$ cat config.mk
export PLATFORM = ihp-sg13g2
export DESIGN_NAME = led_status_ctrl_flat
export DESIGN_NICKNAME = d
export VERILOG_FILES = /design/src/rtl/led_cmd_if.sv /design/src/rtl/led_status_ctrl.sv /design/src/flat_wrapper.sv
export SDC_FILE = /design/constraint.sdc
export NUM_CORES = 1
export LEC_CHECK = 0
export BUFFER_PORTS_ARGS = -buffer_cell sg13g2_buf_4
export CORE_ASPECT_RATIO = 1.75
export CORE_UTILIZATION = 56
export CTS_BUF_LIST = sg13g2_buf_16
export DETAILED_ROUTE_END_ITERATION = 10
export PLACE_DENSITY_LB_ADDON = 0.25
export SYNTH_ARGS = -nofsm -noshare
export SYNTH_HDL_FRONTEND = slang
export SYNTH_SLANG_ARGS = --single-unit
$ cat constraint.sdc
create_clock -name i_ifclk -period 1.6 [get_ports i_ifclk]
set_input_delay 0.08 -clock i_ifclk [delete_from_list [all_inputs] [get_ports i_ifclk]]
set_output_delay 0.08 -clock i_ifclk [all_outputs]
set_load 0.01 [all_outputs]
$ cat src/rtl/led_cmd_if.sv
// led_cmd_if: valid/ready command channel carrying per-LED pattern requests
interface led_cmd_if;
  logic       valid;
  logic       ready;
  logic       led;
  logic [1:0] mode;
  logic [3:0] arg;
  modport master (output valid, led, mode, arg, input ready);
  modport slave (input valid, led, mode, arg, output ready);
endinterface

$ cat src/rtl/led_status_ctrl.sv
// led_status_ctrl: green/red LED pattern driver (OFF/ON/BLINK/CODE) with optional LED_PWM_EN dimming
module led_status_ctrl #(
  parameter int CLK_HZ = 48000000,
  parameter int TICK_HZ = 1000,
  parameter int BLINK_UNIT = 50,
  parameter int PULSE_TICKS = 200,
  parameter int GAP_TICKS = 1000,
  parameter int PWM_DUTY = 8
) (
  input  logic       i_ifclk,
  input  logic       i_rst_n,
  led_cmd_if.slave   cmd,
  output logic       o_led_green,
  output logic       o_led_red
);
  localparam int TC = CLK_HZ / TICK_HZ - 1;
  localparam int PW = $clog2(TC + 1);
  typedef enum logic [1:0] {S_IDLE, S_ON, S_OFF, S_GAP} code_st_t;
  logic [PW-1:0] pre_q, pre_d;
  logic          rdy_q, rdy_d;
  logic [1:0]    mode_q [2], mode_d [2];
  logic [3:0]    arg_q [2], arg_d [2], pls_q [2], pls_d [2];
  logic [15:0]   cnt_q [2], cnt_d [2];
  logic          ph_q [2], ph_d [2];
  code_st_t      st_q [2], st_d [2];
  logic [1:0]    led_q, led_d;
  logic          tick, acc, lit, done, lit_lvl;
  logic [31:0]   nxt, lim;
`ifdef LED_PWM_EN
  logic [3:0]    slot_q, slot_d;
`endif
  assign cmd.ready = rdy_q;
  assign o_led_green = led_q[0];
  assign o_led_red = led_q[1];
  // next-state: prescaler, handshake, per-LED pattern sequencing and registered pin level
  always_comb begin
    acc = cmd.valid & rdy_q;
    tick = pre_q == PW'(TC);
    pre_d = tick ? '0 : pre_q + 1'b1;
    rdy_d = ~acc;
`ifdef LED_PWM_EN
    slot_d = slot_q + 4'd1;
    lit_lvl = 5'(slot_q) >= 5'(PWM_DUTY);
`else
    lit_lvl = 1'b0;
`endif
    led_d = led_q;
    for (int i = 0; i < 2; i++) begin
      mode_d[i] = mode_q[i];
      arg_d[i] = arg_q[i];
      pls_d[i] = pls_q[i];
      cnt_d[i] = cnt_q[i];
      ph_d[i] = ph_q[i];
      st_d[i] = st_q[i];
      nxt = 32'(cnt_q[i]) + 32'd1;
      lim = mode_q[i] == 2'd2 ? (32'(arg_q[i]) + 32'd1) * 32'(BLINK_UNIT) :
            st_q[i] == S_GAP ? 32'(GAP_TICKS) : 32'(PULSE_TICKS);
      done = nxt >= lim;
      lit = mode_q[i] == 2'd1 || (mode_q[i] == 2'd2 && ph_q[i]) || st_q[i] == S_ON;
      led_d[i] = lit ? lit_lvl : 1'b1;
      if (acc && cmd.led == 1'(i)) begin
        mode_d[i] = cmd.mode;
        arg_d[i] = cmd.arg;
        pls_d[i] = cmd.arg;
        cnt_d[i] = '0;
        ph_d[i] = 1'b1;
        st_d[i] = cmd.mode == 2'd3 && cmd.arg != 4'd0 ? S_ON : S_IDLE;
      end else if (tick && (mode_q[i] == 2'd2 || st_q[i] != S_IDLE)) begin
        cnt_d[i] = done ? '0 : (&cnt_q[i] ? cnt_q[i] : nxt[15:0]);
        if (done) begin
          ph_d[i] = ~ph_q[i];
          st_d[i] = st_q[i] == S_ON ? S_OFF :
                    st_q[i] == S_OFF && pls_q[i] == 4'd0 ? S_GAP :
                    st_q[i] == S_IDLE ? S_IDLE : S_ON;
          pls_d[i] = st_q[i] == S_ON ? pls_q[i] - 4'd1 :
                     st_q[i] == S_GAP ? arg_q[i] : pls_q[i];
        end
      end
    end
  end
  // state registers; reset darkens both LEDs and holds off the handshake
  always_ff @(posedge i_ifclk or negedge i_rst_n) begin
    if (!i_rst_n) begin
      pre_q <= '0;
      rdy_q <= 1'b0;
      led_q <= 2'b11;
`ifdef LED_PWM_EN
      slot_q <= '0;
`endif
      for (int i = 0; i < 2; i++) begin
        mode_q[i] <= '0;
        arg_q[i] <= '0;
        pls_q[i] <= '0;
        cnt_q[i] <= '0;
        ph_q[i] <= 1'b0;
        st_q[i] <= S_IDLE;
      end
    end else begin
      pre_q <= pre_d;
      rdy_q <= rdy_d;
      led_q <= led_d;
`ifdef LED_PWM_EN
      slot_q <= slot_d;
`endif
      for (int i = 0; i < 2; i++) begin
        mode_q[i] <= mode_d[i];
        arg_q[i] <= arg_d[i];
        pls_q[i] <= pls_d[i];
        cnt_q[i] <= cnt_d[i];
        ph_q[i] <= ph_d[i];
        st_q[i] <= st_d[i];
      end
    end
  end
endmodule

$ cat src/flat_wrapper.sv
// flat-port wrapper written by rule: the top's interface ports become plain ports
module led_status_ctrl_flat 
#(
  parameter int CLK_HZ = 48000000,
  parameter int TICK_HZ = 1000,
  parameter int BLINK_UNIT = 50,
  parameter int PULSE_TICKS = 200,
  parameter int GAP_TICKS = 1000,
  parameter int PWM_DUTY = 8
)
  (i_ifclk, i_rst_n, o_led_green, o_led_red, cmd_valid, cmd_led, cmd_mode, cmd_arg, cmd_ready);
  led_cmd_if cmd_i ();
  input  logic i_ifclk;
  input  logic i_rst_n;
  output logic o_led_green;
  output logic o_led_red;
  input wire logic [$bits(cmd_i.valid)-1:0] cmd_valid;
  input wire logic [$bits(cmd_i.led)-1:0] cmd_led;
  input wire logic [$bits(cmd_i.mode)-1:0] cmd_mode;
  input wire logic [$bits(cmd_i.arg)-1:0] cmd_arg;
  output wire logic [$bits(cmd_i.ready)-1:0] cmd_ready;
  assign cmd_i.valid = cmd_valid;
  assign cmd_i.led = cmd_led;
  assign cmd_i.mode = cmd_mode;
  assign cmd_i.arg = cmd_arg;
  assign cmd_ready = cmd_i.ready;
  led_status_ctrl #(.CLK_HZ(CLK_HZ), .TICK_HZ(TICK_HZ), .BLINK_UNIT(BLINK_UNIT), .PULSE_TICKS(PULSE_TICKS), .GAP_TICKS(GAP_TICKS), .PWM_DUTY(PWM_DUTY)) u_core (.i_ifclk(i_ifclk), .i_rst_n(i_rst_n), .cmd(cmd_i), .o_led_green(o_led_green), .o_led_red(o_led_red));
endmodule
==> impl_metrics.py, run 1 <==
metrics = {
    "status": {
        "status": "finished, violations left",
        "violations": "fanout limit, setup timing",
    },
    "floorplanning": {
        "die_h_um": 193,
        "die_area_mm2": 0.0242,
        "core_mm2": 0.0139,
        "nWellTaps": 0,
        "rows": 41,
        "pin_count": 13,
        "dieWidth_um": 125,
        "start_util_pct": 57.5,
    },
    "critical_path": {
        "worst-path-stages": 12,
        "crit_type": "flop to flop",
        "cp_top_family": "simple AND/OR/NAND/NOR gates",
        "worst-path-buf-inv": 4,
        "r2r_cells": 12,
        "cp.arrival_ps": 1880,
        "start_kind": "flop",
        "worst_ep_required_time_ps": 1680,
        "cpPeakStageDelay_ps": 210,
        "cp-endpoint": "u_core.pls_q[0]$_DFFE_PN0P_",
        "worstReg2RegEnd": "u_core.pls_q[0]$_DFFE_PN0P_",
        "crit_chain": "nand4_1 -> buf_4 -> nor3_2 -> buf_2 -> a21oi_1 -> nor3_2 -> and4_1 -> a221oi_1 -> buf_1 -> buf_2 -> or2_1 -> o21ai_1",
        "reg2reg_from": "u_core.cnt_q[1]$_DFFE_PN0P_",
        "end_kind": "flop",
        "slowest_stage": "dfrbpq_2",
        "cp-startpoint": "u_core.cnt_q[1]$_DFFE_PN0P_",
        "worstPathMaxFanout": 7,
        "r2r_slack_ps": -200,
    },
    "power_and_ir_drop": {
        "p_sw_uw": 1860,
        "leakage_uw": 0.313,
        "comb_power_share_pct": 28.6,
        "p_sw_share_pct": 26.3,
        "p_per_area_mw_per_mm2": 699,
        "ir_drop_v": 0.00765,
        "intPower_uw": 5190,
        "clkPwrFrac_pct": 31.1,
        "seq_power_share_pct": 40.2,
    },
    "global_route": {
        "first_global_vias": 4056,
        "grt_pass1_wl_um": 25200,
        "grt_max_degree": 17,
        "grt-ovfl-total": 0,
        "antenna_found_initial": 0,
        "grt_usage_pct": 9.38,
    },
    "cts": {
        "hold_buffers": 0,
        "cts_tree": "built",
        "clkSinkCount": 65,
        "cts-root-buf": "buf_16",
        "cts.path.max_buffers": 2,
        "clkTransAtPathRegs_ps": 20,
        "clk-insertion-delay-late_ps": 220,
        "cts_max_level": 4,
        "cts_buffers": 17,
    },
    "sta": {
        "worst_pin_slew_ps": 255,
        "finClkSkew_ps": 11.4,
        "rsz0062_at_grt": "true",
        "final.min_clock_period_ps": 1800,
        "finalCritPeriodShare_pct": 113,
        "final_max_slew_viol_count": 0,
        "hold_viol": 0,
        "fmaxAchievable_mhz": 555,
        "setup_tns_ps": -4020,
        "layout_setup_ws_ps": -200,
        "finalSetupViolCount": 34,
        "drv_fanout": 1,
        "maxSlewHeadroom_pct": 89.8,
    },
    "final_layout": {
        "post-route-util_pct": 72.5,
        "multiInputGateArea_mm2": 0.00431,
        "area_delta_synth_final_pct": 26.0,
        "fill_cells": 641,
        "finalInstanceArea_mm2": 0.0101,
        "final_nets": 708,
        "instances_no_fill": 711,
        "num_antenna_cells": 0,
        "regArea_mm2": 0.00319,
        "drive_gt1_share_pct": 15.5,
    },
    "placement": {
        "pre_cts_slack_ps": -207,
        "hpwl_um": 11800,
        "io_buffers": 12,
        "dpl.cell_count": 657,
        "gp_congestion": 0.475,
        "place_area_mm2": 0.00883,
    },
    "route": {
        "vias": 4469,
        "wl_um": 15900,
        "vias_per_cell": 6.29,
        "first_pass_iters": 4,
        "post-route-drc-count": 0,
        "avgRoutedWirePerCell_um": 22.4,
        "ant_nets": 0,
        "drtIter0Drc": 421,
    },
    "logic_synthesis": {
        "synth_area_leaders": "dfrbpq_1 (40%), o21ai_1 (5.8%), nand2_1 (4.9%)",
        "synth.largest_area_cell": "dfrbpq_1",
        "synth_most_common_cell": "dfrbpq_1",
        "synth-warning-count": 1,
        "netlist_area_mm2": 0.00800,
        "netlist_top_cells_count": "dfrbpq_1 (65), nand2_1 (54), o21ai_1 (51)",
        "syn_area_per_cell_um2": 14.8,
        "yosysTopAreaCellShare_pct": 39.8,
        "ys_ff_latch": 65,
        "syn_nets": 551,
        "synth_cell_types": 36,
        "ys.flop_type": "dfrbpq_1",
        "synth_cells": 541,
        "seq_area_frac_synth_pct": 39.8,
    },
    "flow_run": {
        "maxCapViolCount": 0,
    },
    "min_path": {
        "worstHoldPathType": "input port to flop",
    },
}
## final cells by class
type	count	area share, %
inverters	22	1.19
clock inverters	15	0.810
flip-flops and latches	65	31.7
multi-input cells	407	42.8
repair buffers	185	15.9
clock buffers	17	7.65
## state kept, by name, summed over array words and instances (netlist names)
name              flops
u_core.arg_q          8
u_core.cmd.ready      1
u_core.cnt_q         20
u_core.led_q          2
u_core.mode_q         4
u_core.ph_q           2
u_core.pls_q          8
u_core.pre_q         16
u_core.st_q           4
## through the flow
step                      power, uW  hold slack [ps]
after floorplan                4100              173
after global placement         4490              250
after detailed placement       4530              256
after CTS                      6970            0.485
after global routing           7360             13.5
final                          7050             41.8
## repair_timing
| item | CTS | global route |
|---|---|---|
| endpoints found under the setup margin | 34 | 34 |
| endpoints found under the hold margin | 0 | 0 |
| pin swaps | 25 | 20 |
| resized for setup | 29 | 18 |
| setup buffers | 13 | 10 |
## power by group through the flow
stage / sequential [uW] / combinational [uW] / clock, uW
after detailed placement: 2840 / 1690 / 0
after global routing: 2860 / 2210 / 2290
after global placement: 2830 / 1660 / 0
final: 2840 / 2020 / 2190
after floorplan: 2750 / 1350 / 0
after CTS: 2830 / 1920 / 2220
## cell usage in the layout, fill, tap and decap left out, drive strengths merged
cell    instances
a21o           10
a21oi          25
a221oi         12
a22oi          15
and2           13
and3            7
and4            5
buf           202
dfrbpq         65
inv            37
mux2           16
nand2          57
nand2b         19
nand3          25
nand3b          8
nand4           7
nor2           45
nor2b          17
nor3           18
nor4            7
o21ai          51
or2             9
or3             2
or4             2
xnor2          19
xor2           18
## cell families (layout without fill, tap and decap cells)
kind of cell / Yosys count / count (layout) / share of synthesized area, %
compound gates: 113 / 113 / 14.5
flops: 65 / 65 / 39.8
xor+xnor: 37 / 37 / 6.72
mux: 16 / 16 / 3.63
simple gates: 241 / 241 / 27.6
buf+inv: 69 / 239 / 7.76
## layer usage
metal / vias up / global-route usage, % / wire (um)
Metal1: 2245 / - / -
Metal2: 2015 / 30.2 / 9570
Metal3: 209 / 9.83 / 5010
Metal4: 0 / 0.338 / 1340
Metal5: - / 0 / 0
## worst min path at each step
stage,start,to,cells after the start
6_report,cmd_valid,u_core.cmd.ready$_DFF_PN0_,2
5_1_grt,cmd_valid,u_core.cmd.ready$_DFF_PN0_,2
4_1_cts,cmd_valid,u_core.cmd.ready$_DFF_PN0_,2
3_5_place_dp,cmd_valid,u_core.cmd.ready$_DFF_PN0_,2
3_3_place_gp,cmd_valid,u_core.cmd.ready$_DFF_PN0_,2
2_1_floorplan,cmd_valid,u_core.cmd.ready$_DFF_PN0_,1
(Power assumes the default switching activity.)
==> inputs of run 2 (changes only) <==
Settings changed: SKIP_CTS_REPAIR_TIMING set to 1.
==> run 2 against run 1 <==
The run still ends with fanout limit, setup timing unresolved. Clock skew is 5.9 ps higher. Clock power hardly changed. Core utilization is 0.25 points higher. Non-clock buffer count is 5 higher. Power is 0.75% higher. Worst setup slack worse by 29 ps. Wire length is 0.52% lower. Hold slack worse by 4.1 ps. Global-route usage is 0.34 points lower. Die area stayed put. Combinational power is 2% higher. Cell count is 0.70% higher. Critical endpoint is now u_core.ph_q[0]$_DFFE_PN0P_.
==> impl_metrics.py, run 2 (synthesis gave the netlist of run 1 again) <==
metrics = {
    "route": {
        "wl_um": 15800,
        "wl_metal2_um": 9540,
        "route.metal3.wl_um": 4940,
        "post-route-drc-count": 0,
        "vias": 4449,
        "vias_per_cell": 6.21,
        "wl_metal4_um": 1340,
        "drtIter0Drc": 341,
        "first_pass_iters": 5,
        "ant_nets": 0,
        "avgRoutedWirePerCell_um": 22.1,
    },
    "critical_path": {
        "worst_ep_required_time_ps": 1700,
        "cp_top_family": "simple AND/OR/NAND/NOR gates",
        "cp.arrival_ps": 1930,
        "r2r_slack_ps": -230,
        "worstPathMaxFanout": 6,
        "start_kind": "flop",
        "reg2reg_from": "u_core.cnt_q[2]$_DFFE_PN0P_",
        "slowest_stage": "dfrbpq_2",
        "r2r_cells": 13,
        "crit_path_frequent_cell": "buf_2",
        "cpPeakStageDelay_ps": 200,
        "worst-path-buf-inv": 5,
        "end_kind": "flop",
        "crit_chain": "nand4_1 -> buf_4 -> nor3_2 -> buf_2 -> a21oi_2 -> nor3_2 -> and4_1 -> a221oi_1 -> buf_2 -> buf_1 -> nor2_2 -> buf_2 -> mux2_1",
        "worst-path-stages": 13,
        "worstReg2RegEnd": "u_core.ph_q[0]$_DFFE_PN0P_",
        "crit_type": "flop to flop",
    },
    "global_route": {
        "grt_usage_pct": 9.04,
        "grt_max_degree": 17,
        "grt-ovfl-total": 0,
        "first_global_vias": 3986,
        "grt_pass1_wl_um": 24400,
        "antenna_found_initial": 0,
    },
    "sta": {
        "timing.hold.ws_ps": 37.8,
        "layout_setup_ws_ps": -229,
        "rsz0062_at_grt": "true",
        "fmaxAchievable_mhz": 547,
        "worst_pin_slew_ps": 259,
        "maxSlewHeadroom_pct": 89.7,
        "finalSetupViolCount": 34,
        "hold_viol": 0,
        "finClkSkew_ps": 17.3,
        "finalCritPeriodShare_pct": 114,
        "drv_fanout": 1,
        "final_max_slew_viol_count": 0,
        "final.min_clock_period_ps": 1830,
    },
    "final_layout": {
        "finalInstanceArea_mm2": 0.0101,
        "instances_no_fill": 716,
        "mostFrequentLayoutCell": "buf_1",
        "largest_reg_flops": 20,
        "mostFrequentLayoutCells": "buf_1 (142), dfrbpq_1 (55), o21ai_1 (51)",
        "num_antenna_cells": 0,
        "area_delta_synth_final_pct": 26.5,
        "largestRegisters": "u_core.cnt_q: 20 flops, u_core.pre_q: 16 flops",
        "final_nets": 713,
        "regMostFlops": "u_core.cnt_q",
        "drive_gt1_share_pct": 15.6,
    },
    "min_path": {
        "whs_path_depth": 2,
        "hold_end": "u_core.cmd.ready$_DFF_PN0_",
        "worstHoldPathType": "input port to flop",
        "min_from": "cmd_valid",
    },
    "cts": {
        "cts_buffers": 17,
        "cts-root-buf": "buf_16",
        "cts_tree": "built",
        "cts.path.max_buffers": 2,
        "cts_max_level": 4,
        "clkSinkCount": 65,
        "clkTransAtPathRegs_ps": 20,
        "clk-insertion-delay-late_ps": 220,
    },
    "status": {
        "status": "finished, violations left",
        "violations": "fanout limit, setup timing",
    },
    "placement": {
        "place_area_mm2": 0.00883,
        "io_buffers": 12,
        "gp_congestion": 0.475,
        "hpwl_um": 11800,
        "dpl.cell_count": 657,
    },
    "flow_run": {
        "maxCapViolCount": 0,
    },
    "floorplanning": {
        "start_util_pct": 57.5,
        "core_mm2": 0.0139,
        "dieWidth_um": 125,
        "nWellTaps": 0,
        "rows": 41,
        "pin_count": 13,
        "die_h_um": 193,
        "die_area_mm2": 0.0242,
    },
    "power_and_ir_drop": {
        "leakage_uw": 0.311,
        "p_per_area_mw_per_mm2": 702,
        "ir_drop_v": 0.00603,
        "total_power_uw": 7100,
    },
}
-- run 2: cell types whose count changed in the layout (fill, tap and decap cells not counted), moves of 2 or more --
cell      change
buf_1         +4
nor2_2        -6
buf_2         +2
nor2_1        +6
dfrbpq_1      -5
dfrbpq_2      +5
-- run 2: worst reg2reg max path, delay by kind of cell, from the launching register on --
| kind | cells | stage delay, ps |
|---|---|---|
| DFF | 1 | 200 |
| muxes | 1 | 150 |
| and+or+nand+nor | 5 | 630 |
| AOI/OAI and AO/OA | 2 | 180 |
| buffers and inverters | 5 | 560 |
-- run 2: cell type report --
class	count	area (um^2)
clock inverters	15	81.6
inverters	22	120
flip-flops and latches	65	3200
multi-input cells	407	4300
fillers	636	3800
repair buffers	190	1630
clock buffers	17	771
-- run 2: layer usage --
| metal | GRT usage, % | part of all wire (%) | vias to the layer above |
|---|---|---|---|
| Metal1 | - | - | 2250 |
| Metal2 | 28.9 | 60 | 1994 |
| Metal3 | 9.66 | 31 | 202 |
| Metal4 | 0.358 | 8.5 | 3 |
| Metal5 | 0 | 0.13 | - |
-- run 2: stage by stage --
stage	setup TNS [ps]	util, %	setup slack (ps)
after floorplan	-44.1	-	-44.1
after global placement	-4090	63.5	-160
after detailed placement	-4850	63.5	-207
after CTS	-6580	69.6	-277
after global routing	-7790	72.7	-326
final	-3920	72.7	-229
-- run 2: how the worst max path moves through the flow --
stage / from / to / slack [ps]
6_report: u_core.cnt_q[2]$_DFFE_PN0P_ / u_core.ph_q[0]$_DFFE_PN0P_ / -230
5_1_grt: u_core.mode_q[1]$_DFFE_PN0P_ / u_core.pls_q[3]$_DFFE_PN0P_ / -330
4_1_cts: u_core.cnt_q[0]$_DFFE_PN0P_ / u_core.cnt_q[6]$_DFFE_PN0P_ / -280
3_5_place_dp: u_core.cnt_q[0]$_DFFE_PN0P_ / u_core.cnt_q[6]$_DFFE_PN0P_ / -210
3_3_place_gp: u_core.mode_q[1]$_DFFE_PN0P_ / u_core.pls_q[1]$_DFFE_PN0P_ / -160
2_1_floorplan: u_core.cnt_q[19]$_DFFE_PN0P_ / u_core.st_q[2]$_DFFE_PN0P_ / -40
-- run 2: power breakdown --
| group | switching [uW] | internal [uW] |
|---|---|---|
| sequential | 196 | 2650 |
| clock | 628 | 1560 |
| combinational | 1030 | 1040 |
==> inputs of run 3 (changes only) <==
Settings changed: CORE_UTILIZATION 56 to 62.
Clock period 1.6 ns to 2.29 ns, I/O delays scaled along.
==> run 3 against run 2 <==
The run ends with fanout limit unresolved. Clock skew down 3.6 ps. Non-clock buffer count shrank 140. Via count is 12% lower. Count of clock-buffer cells in the layout is the same. Design area down 13%. Sequential power down 30%. Global-route usage up 0.072 points. Wire length shrank 11%. Hold slack better by 38 ps. Critical path type unchanged. Largest cell class unchanged.
==> impl_metrics.py, run 3 (synthesis gave the netlist of run 1 again) <==
metrics = {
    "status": {
        "status": "finished, violations left",
        "violations": "fanout limit",
    },
    "sta": {
        "finClkSkew_ps": 13.8,
        "finalSetupViolCount": 0,
        "fmaxAchievable_mhz": 493,
        "final_max_slew_viol_count": 0,
        "maxSlewHeadroom_pct": 85.4,
        "worst_pin_slew_ps": 365,
        "final.min_clock_period_ps": 2030,
        "hold_viol": 0,
        "setup_tns_ps": 0,
        "drv_fanout": 1,
        "rsz0062_at_grt": "false",
        "finalCritPeriodShare_pct": 88.6,
    },
    "power_and_ir_drop": {
        "p_sw_share_pct": 25.7,
        "leakage_uw": 0.289,
        "p_sw_uw": 1160,
        "comb_power_share_pct": 22.1,
        "total_power_uw": 4530,
        "seq_power_share_pct": 44.3,
        "intPower_uw": 3360,
        "ir_drop_v": 0.00522,
        "p_per_area_mw_per_mm2": 515,
        "clkPwrFrac_pct": 33.6,
    },
    "final_layout": {
        "num_antenna_cells": 0,
        "largest_reg_flops": 20,
        "mostFrequentLayoutCell": "dfrbpq_1",
        "mostFrequentLayoutCells": "dfrbpq_1 (65), nand2_1 (54), o21ai_1 (51)",
        "drive_gt1_share_pct": 7.81,
        "largestRegisters": "u_core.cnt_q: 20 flops, u_core.pre_q: 16 flops",
        "post-route-util_pct": 69.9,
        "final_nets": 573,
        "regMostFlops": "u_core.cnt_q",
        "area_delta_synth_final_pct": 10.1,
    },
    "critical_path": {
        "slowest_stage": "a221oi_1",
        "end_kind": "flop",
        "cp.arrival_ps": 2100,
        "worst_ep_required_time_ps": 2360,
        "cp-endpoint": "u_core.cnt_q[4]$_DFFE_PN0P_",
        "worst-path-buf-inv": 2,
        "worstPathMaxFanout": 8,
        "cpPeakStageDelay_ps": 240,
        "cp-startpoint": "u_core.cnt_q[1]$_DFFE_PN0P_",
        "r2r_slack_ps": 260,
        "worst-path-stages": 11,
        "cp_top_family": "simple AND/OR/NAND/NOR gates",
        "start_kind": "flop",
        "r2r_cells": 11,
        "reg2reg_from": "u_core.cnt_q[1]$_DFFE_PN0P_",
        "crit_chain": "buf_1 -> and4_1 -> and2_1 -> nand2_1 -> and2_1 -> a221oi_1 -> nand3b_1 -> a221oi_1 -> buf_2 -> nand2b_2 -> o21ai_1",
        "worstReg2RegEnd": "u_core.cnt_q[4]$_DFFE_PN0P_",
        "crit_type": "flop to flop",
    },
    "min_path": {
        "worstHoldPathType": "input port to flop",
        "min_from": "cmd_valid",
    },
    "cts": {
        "clkSinkCount": 65,
        "clk-insertion-delay-late_ps": 220,
        "clkTransAtPathRegs_ps": 20,
        "cts_buffers": 17,
        "cts.path.max_buffers": 2,
        "cts_max_level": 4,
        "cts_tree": "built",
        "cts-root-buf": "buf_16",
    },
    "floorplanning": {
        "rows": 39,
        "nWellTaps": 0,
        "die_h_um": 185,
        "core_mm2": 0.0126,
        "start_util_pct": 63.5,
        "dieWidth_um": 121,
        "pin_count": 13,
        "die_area_mm2": 0.0224,
    },
    "route": {
        "wl_um": 14100,
        "ant_nets": 0,
        "first_pass_iters": 5,
        "wl_metal4_um": 1270,
        "wl_metal2_um": 8330,
        "route.metal3.wl_um": 4480,
        "post-route-drc-count": 0,
        "vias": 3923,
        "avgRoutedWirePerCell_um": 24.5,
        "vias_per_cell": 6.81,
        "drtIter0Drc": 295,
    },
    "flow_run": {
        "maxCapViolCount": 0,
    },
    "global_route": {
        "grt_usage_pct": 9.11,
        "grt-ovfl-total": 0,
        "grt_pass1_wl_um": 22700,
        "antenna_found_initial": 0,
        "first_global_vias": 3545,
        "grt_max_degree": 17,
    },
    "placement": {
        "gp_congestion": 0.495,
        "hpwl_um": 10600,
        "io_buffers": 12,
    },
}
run 3: per-stage QoR:
stage	cell area (um^2)	setup slack [ps]	instances	hold slack (ps)
2_1_floorplan	8000	614	541	208
3_3_place_gp	7950	259	544	271
3_5_place_dp	7950	211	544	275
4_1_cts	8800	198	576	68.0
5_1_grt	8800	87.4	576	53.1
6_report	8800	261	576	76.0
run 3: routing by layer:
layer	up-vias	track usage [%]	part of all wire (%)
Metal1	1971	-	-
Metal2	1764	27.5	59
Metal3	182	10.3	32
Metal4	6	0.600	9.0
Metal5	-	0	0.17
run 3: worst min path at each step:
stage,endpoint,slack (ps),cells after the start
2_1_floorplan,u_core.arg_q[0]$_DFFE_PN0P_,210,0
3_3_place_gp,u_core.pre_q[6]$_DFF_PN0_,270,1
3_5_place_dp,u_core.pre_q[6]$_DFF_PN0_,270,1
4_1_cts,u_core.cmd.ready$_DFF_PN0_,70,2
5_1_grt,u_core.cmd.ready$_DFF_PN0_,50,2
6_report,u_core.cmd.ready$_DFF_PN0_,80,2
run 3: power by group through the flow:
stage	clock network (uW)	logic, uW	registers, uW
3_5_place_dp	0	975	2010
6_report	1520	1000	2000
4_1_cts	1540	991	2000
2_1_floorplan	0	943	1920
3_3_place_gp	0	952	2000
5_1_grt	1590	1120	2030
run 3: layout make-up:
cell class / instances / area, um^2
Clock buffer: 17 / 771
Sequential cell: 65 / 3180
Multi-Input combinational cell: 407 / 4190
Timing Repair Buffer: 50 / 452
Inverter: 22 / 120
Fill cell: 621 / 3800
Clock inverter: 15 / 81.6
